### config.mk
export PLATFORM = ihp-sg13g2
export DESIGN_NAME = seq_shift_add_multiplier
export DESIGN_NICKNAME = d
export VERILOG_FILES = /design/src/rtl/seq_shift_add_multiplier.sv
export SDC_FILE = /design/constraint.sdc
export NUM_CORES = 1
export LEC_CHECK = 0
export ABC_AREA = 1
export BUFFER_PORTS_ARGS = -buffer_cell sg13g2_buf_2
export CORE_ASPECT_RATIO = 1.5
export CORE_MARGIN = 25
export CORE_UTILIZATION = 33
export CTS_BUF_LIST = sg13g2_buf_8
export CTS_CLUSTER_SIZE = 7
export DETAILED_ROUTE_END_ITERATION = 6
export REMOVE_ABC_BUFFERS = 1
export SLEW_MARGIN = 40
export SYNTH_ARGS = -nofsm -noshare
export SYNTH_HDL_FRONTEND = slang
export SYNTH_SLANG_ARGS = --single-unit
### constraint.sdc
create_clock -name clk -period 3.59 [get_ports clk]
set_input_delay 0.359 -clock clk [delete_from_list [all_inputs] [get_ports clk]]
set_output_delay 0.359 -clock clk [all_outputs]
set_load 0.02 [all_outputs]
### src/rtl/seq_shift_add_multiplier.sv
// Iterative unsigned shift-add multiplier: one partial-product add per clock
// through a carry-lookahead adder, with valid/ready handshakes on both sides.

module nBitCarryLookAheadAdder #(
    parameter int NUMBITS = 8
) (
    input  logic [NUMBITS-1:0] a_in,
    input  logic [NUMBITS-1:0] b_in,
    input  logic               c_in,
    output logic [NUMBITS-1:0] s_out,
    output logic               c_out
);

    logic [NUMBITS-1:0] g_s;
    logic [NUMBITS-1:0] p_s;
    logic [NUMBITS:0]   c_s;
    logic               carry_s;

    assign g_s = a_in & b_in;
    assign p_s = a_in ^ b_in;

    // Each carry is expanded independently from generate/propagate terms.
    always_comb begin
        c_s     = {(NUMBITS+1){1'b0}};
        carry_s = 1'b0;
        c_s[0]  = c_in;
        for (int i = 0; i < NUMBITS; i++) begin
            carry_s = c_in;
            for (int j = 0; j <= i; j++) begin
                carry_s = g_s[j] | (p_s[j] & carry_s);
            end
            c_s[i+1] = carry_s;
        end
    end

    assign s_out = p_s ^ c_s[NUMBITS-1:0];
    assign c_out = c_s[NUMBITS];

endmodule

module seq_shift_add_multiplier #(
    parameter int NUMBITS = 8
) (
    input  logic                   clk,
    input  logic                   rst_n,
    input  logic                   start_valid,
    output logic                   start_ready,
    input  logic [NUMBITS-1:0]     a_in,
    input  logic [NUMBITS-1:0]     b_in,
    output logic [2*NUMBITS-1:0]   product_out,
    output logic                   done_valid,
    input  logic                   done_ready,
    output logic                   busy
);

    localparam int CW = (NUMBITS > 2) ? $clog2(NUMBITS) : 1;

    localparam logic [1:0] ST_IDLE = 2'd0;
    localparam logic [1:0] ST_RUN  = 2'd1;
    localparam logic [1:0] ST_DONE = 2'd2;

    localparam logic [CW-1:0] LAST_COUNT = CW'(NUMBITS - 1);

    logic [1:0]           state_q,   state_d;
    logic [NUMBITS-1:0]   mcand_q,   mcand_d;
    // High accumulator; the adder carry lands in its top bit on every shift,
    // so the extra carry-position bit is always zero and is not stored.
    logic [NUMBITS-1:0]   acc_q,     acc_d;
    logic [NUMBITS-1:0]   lo_q,      lo_d;
    logic [CW-1:0]        count_q,   count_d;
    logic [2*NUMBITS-1:0] product_q, product_d;
    logic                 start_ready_q;
    logic                 done_valid_q;
    logic                 busy_q;

    logic [NUMBITS-1:0]   add_b_s;
    logic [NUMBITS-1:0]   add_s_s;
    logic                 add_c_s;

    assign add_b_s = lo_q[0] ? mcand_q : {NUMBITS{1'b0}};

    nBitCarryLookAheadAdder #(.NUMBITS(NUMBITS)) u_cla (
        .a_in  (acc_q),
        .b_in  (add_b_s),
        .c_in  (1'b0),
        .s_out (add_s_s),
        .c_out (add_c_s)
    );

    // Next-state, datapath shift and result capture.
    always_comb begin
        state_d   = state_q;
        mcand_d   = mcand_q;
        acc_d     = acc_q;
        lo_d      = lo_q;
        count_d   = count_q;
        product_d = product_q;
        case (state_q)
            ST_IDLE: begin
                if (start_valid) begin
                    mcand_d = a_in;
                    lo_d    = b_in;
                    acc_d   = {NUMBITS{1'b0}};
                    count_d = {CW{1'b0}};
                    state_d = ST_RUN;
                end else begin
                    state_d = ST_IDLE;
                end
            end
            ST_RUN: begin
                acc_d   = {add_c_s, add_s_s[NUMBITS-1:1]};
                lo_d    = {add_s_s[0], lo_q[NUMBITS-1:1]};
                count_d = count_q + CW'(1);
                if (count_q == LAST_COUNT) begin
                    state_d   = ST_DONE;
                    product_d = {acc_d, lo_d};
                end else begin
                    state_d = ST_RUN;
                end
            end
            ST_DONE: begin
                if (done_ready) begin
                    state_d = ST_IDLE;
                end else begin
                    state_d = ST_DONE;
                end
            end
            default: begin
                state_d = ST_IDLE;
            end
        endcase
    end

    // State and registered handshake outputs; reset overrides everything.
    always_ff @(posedge clk) begin
        if (!rst_n) begin
            state_q       <= ST_IDLE;
            mcand_q       <= {NUMBITS{1'b0}};
            acc_q         <= {NUMBITS{1'b0}};
            lo_q          <= {NUMBITS{1'b0}};
            count_q       <= {CW{1'b0}};
            product_q     <= {(2*NUMBITS){1'b0}};
            start_ready_q <= 1'b1;
            done_valid_q  <= 1'b0;
            busy_q        <= 1'b0;
        end else begin
            state_q       <= state_d;
            mcand_q       <= mcand_d;
            acc_q         <= acc_d;
            lo_q          <= lo_d;
            count_q       <= count_d;
            product_q     <= product_d;
            start_ready_q <= (state_d == ST_IDLE);
            done_valid_q  <= (state_d == ST_DONE);
            busy_q        <= (state_d == ST_RUN);
        end
    end

    assign start_ready = start_ready_q;
    assign done_valid  = done_valid_q;
    assign busy        = busy_q;
    assign product_out = product_q;

endmodule
==> out/results.ini <==
[route]
drtAntennaViolNets = 0
vias_per_cell = 5.00
routed-wl-metal4_um = 78
dr_wl_metal3_um = 3010
wl_per_cell_um = 20.8
dr.first_iter.drc_count = 65
wirelength_um = 7450
routedLengthmetal2_um = 4360
vias = 1789
dr.pass1.iters = 4
drc = 0

[sta]
rsz0062_at_grt = false
fin_skew_ns = 0.00309
setup_viol = 0
setup_slack_ns = 2.03
finalSetupTns_ns = 0
period_share = 0.434
drv_fanout = 0
holdWs_ns = 0.300
fin_crit_ns = 1.56
max_freq_mhz = 641
relSlewSlack = 0.855
hold_violations = 0
worst_pin_slew_ns = 0.364
slew_viol_final = 0

[die]
die-area_mm2 = 0.0266
fp.dieW_um = 142
rows = 36
initial_utilization = 0.337
fp.coreArea_mm2 = 0.0124
ios = 39
tap_cells = 0
fp.dieH_um = 188

[place]
gp_congestion = 0.478
place_hpwl_um = 5920
portBuffers = 38
dpl_worst_slack_ns = 2.05

[cells_and_area]
drive_gt1_frac = 0.182
final_nets = 378
area_growth_pct = 20.2
antenna_cells = 0

[global_routing]
metal4_usage = 0.000511
grt_usage = 0.0405
grt_pass1_vias = 1852
grt_most_used_layer = Metal2
grt_use_metal3 = 0.0587
grt_use_metal2 = 0.108
grt_overflow_total = 0
grt_pass1_wl_um = 11600
antenna_found_initial = 0
grt_max_degree = 9

[logic_synthesis]
yosysSeqAreaShare = 0.540
synth_common_cells = 46 x dfrbpq_1, 42 x a21oi_1, 30 x inv_1
synth_comb_area_leader = compound AO/OA/AOI/OAI gates
synth_top_area_cell = dfrbpq_1
ys.flop_type = dfrbpq_1
yosysMostFrequentCell = dfrbpq_1
netlist_area_mm2 = 0.00418
synthMuxAreaShare = 0
synth_area_leaders = dfrbpq_1 54%, a21oi_1 9.1%, o21ai_1 6.1%
synth_seq_cells = 46
synth_cell_types = 21
syn-instance-count = 259
yosys.area_share.simple = 0.166
synth.avg_cell_area_um2 = 16.1
synth_compound_area_frac = 0.186
synth_top_area_share = 0.540
synthXorXnorAreaFrac = 0.0243
yosysWarnings = 1

[power_and_ir_drop]
leakagePower_nw = 478
max-vdd-ir-drop_mv = 1.69
powerDensity_mw_per_mm2 = 220

[setup_path]
worstPathMaxFanout = 8
r2r_slack_ns = 2.03
cp-end-kind = flop
crit_arrival_ns = 1.61
required_ns = 3.64
crit_type = reg -> reg
critPathLaunchType = flop

[run]
drv_cap = 0

[clocking]
clk_pin_slew_ns = 0.03
cts_num_sinks = 46
insertion_delay_ns = 0.17
cts_buffer_depth = 2
htree_levels = 3
cts_setup_buffers = 0
cts-root-buf = buf_8
cts_tree = done
hold_buffers = 0
cts_buffers = 9
ctsResizeCount = 0

[status]
status = finished, final reports clean

[worst_hold_path]
hold_class = reg -> reg

-- routing by layer --
layer	vias to the layer above	share of wire
Metal5	-	0
Metal4	0	0.010
Metal3	13	0.40
Metal2	730	0.59
Metal1	1046	-
-- flip-flops by register name, indices dropped and copies added (netlist names) --
signal / count
acc_q: 8
start_ready: 1
count_q: 3
state_q: 2
mcand_q: 8
lo_q: 8
product_out: 16
-- critical path: stages (launching register included) --
cell	delay (ns)
dfrbpq_1	0.19
buf_1	0.15
nand3_1	0.18
o21ai_1	0.18
nand2_1	0.09
nand2_2	0.05
nand2_2	0.05
nand2_2	0.04
nand2_2	0.05
nand2_2	0.04
nand2_2	0.05
nand2_2	0.04
nand2_2	0.06
nand2_2	0.04
nand2_2	0.06
nand2_2	0.05
nand2_2	0.05
a21oi_2	0.06
-- through the flow --
step | cells | power [mW] | utilization | area [um^2]
2_1_floorplan | 291 | 0.768 | - | 4320
3_5_place_dp | 347 | 0.797 | 0.387 | 4800
4_1_cts | 358 | 1.11 | 0.405 | 5020
5_1_grt | 358 | 1.14 | 0.405 | 5020
6_report | 358 | 1.10 | 0.405 | 5020
3_3_place_gp | 347 | 0.796 | 0.387 | 4800
-- where the power goes --
| group | total (mW) | internal, mW | switching [mW] |
|---|---|---|---|
| Sequential | 0.725 | 0.717 | 0.00797 |
| Clock | 0.314 | 0.186 | 0.128 |
| Combinational | 0.0661 | 0.0217 | 0.0444 |
| Total | 1.10 | 0.924 | 0.180 |
-- placed cells by master, fill, tap and decap left out --
cell type   n
a21oi_1    42
a21oi_2     1
a221oi_1    8
a22oi_1     1
buf_1      18
buf_2      38
buf_8       9
dfrbpq_1   46
inv_1      32
nand2_1    21
nand2_2    13
nand3_1    10
nand3b_1    1
nor2_1     29
nor2b_1     4
nor2b_2     4
o21ai_1    28
tiehi      46
xnor2_1     2
xor2_1      5
-- cells by family (layout without fill, tap and decap cells) --
logic type	after synthesis	after routing
simple gates	82	82
compound gates	80	80
flops	46	46
buf+inv	43	97
xor+xnor	7	7
other cells	1	46
-- final cells by class --
| type | instances | area, um^2 |
|---|---|---|
| fill | 810 | 7390 |
| clock inverter | 2 | 10.9 |
| clock buffer | 9 | 212 |
| timing repair buffer | 56 | 475 |
| sequential | 46 | 2250 |
| multi-input combinational | 169 | 1570 |
| tie | 46 | 334 |
| inverter | 30 | 163 |
-- final timing paths --
kind                                                     to  cells past startpoint                   startpoint
worst max-delay path                  acc_q[7]$_SDFFE_PN0P_                     17         lo_q[0]$_SDFFE_PN0P_
worst max register to register        acc_q[7]$_SDFFE_PN0P_                     17         lo_q[0]$_SDFFE_PN0P_
worst min register to register  product_out[7]$_SDFFE_PN0P_                      2  product_out[7]$_SDFFE_PN0P_
worst min-delay path            product_out[7]$_SDFFE_PN0P_                      2  product_out[7]$_SDFFE_PN0P_
Note: power is estimated with default switching activity, not from simulation.
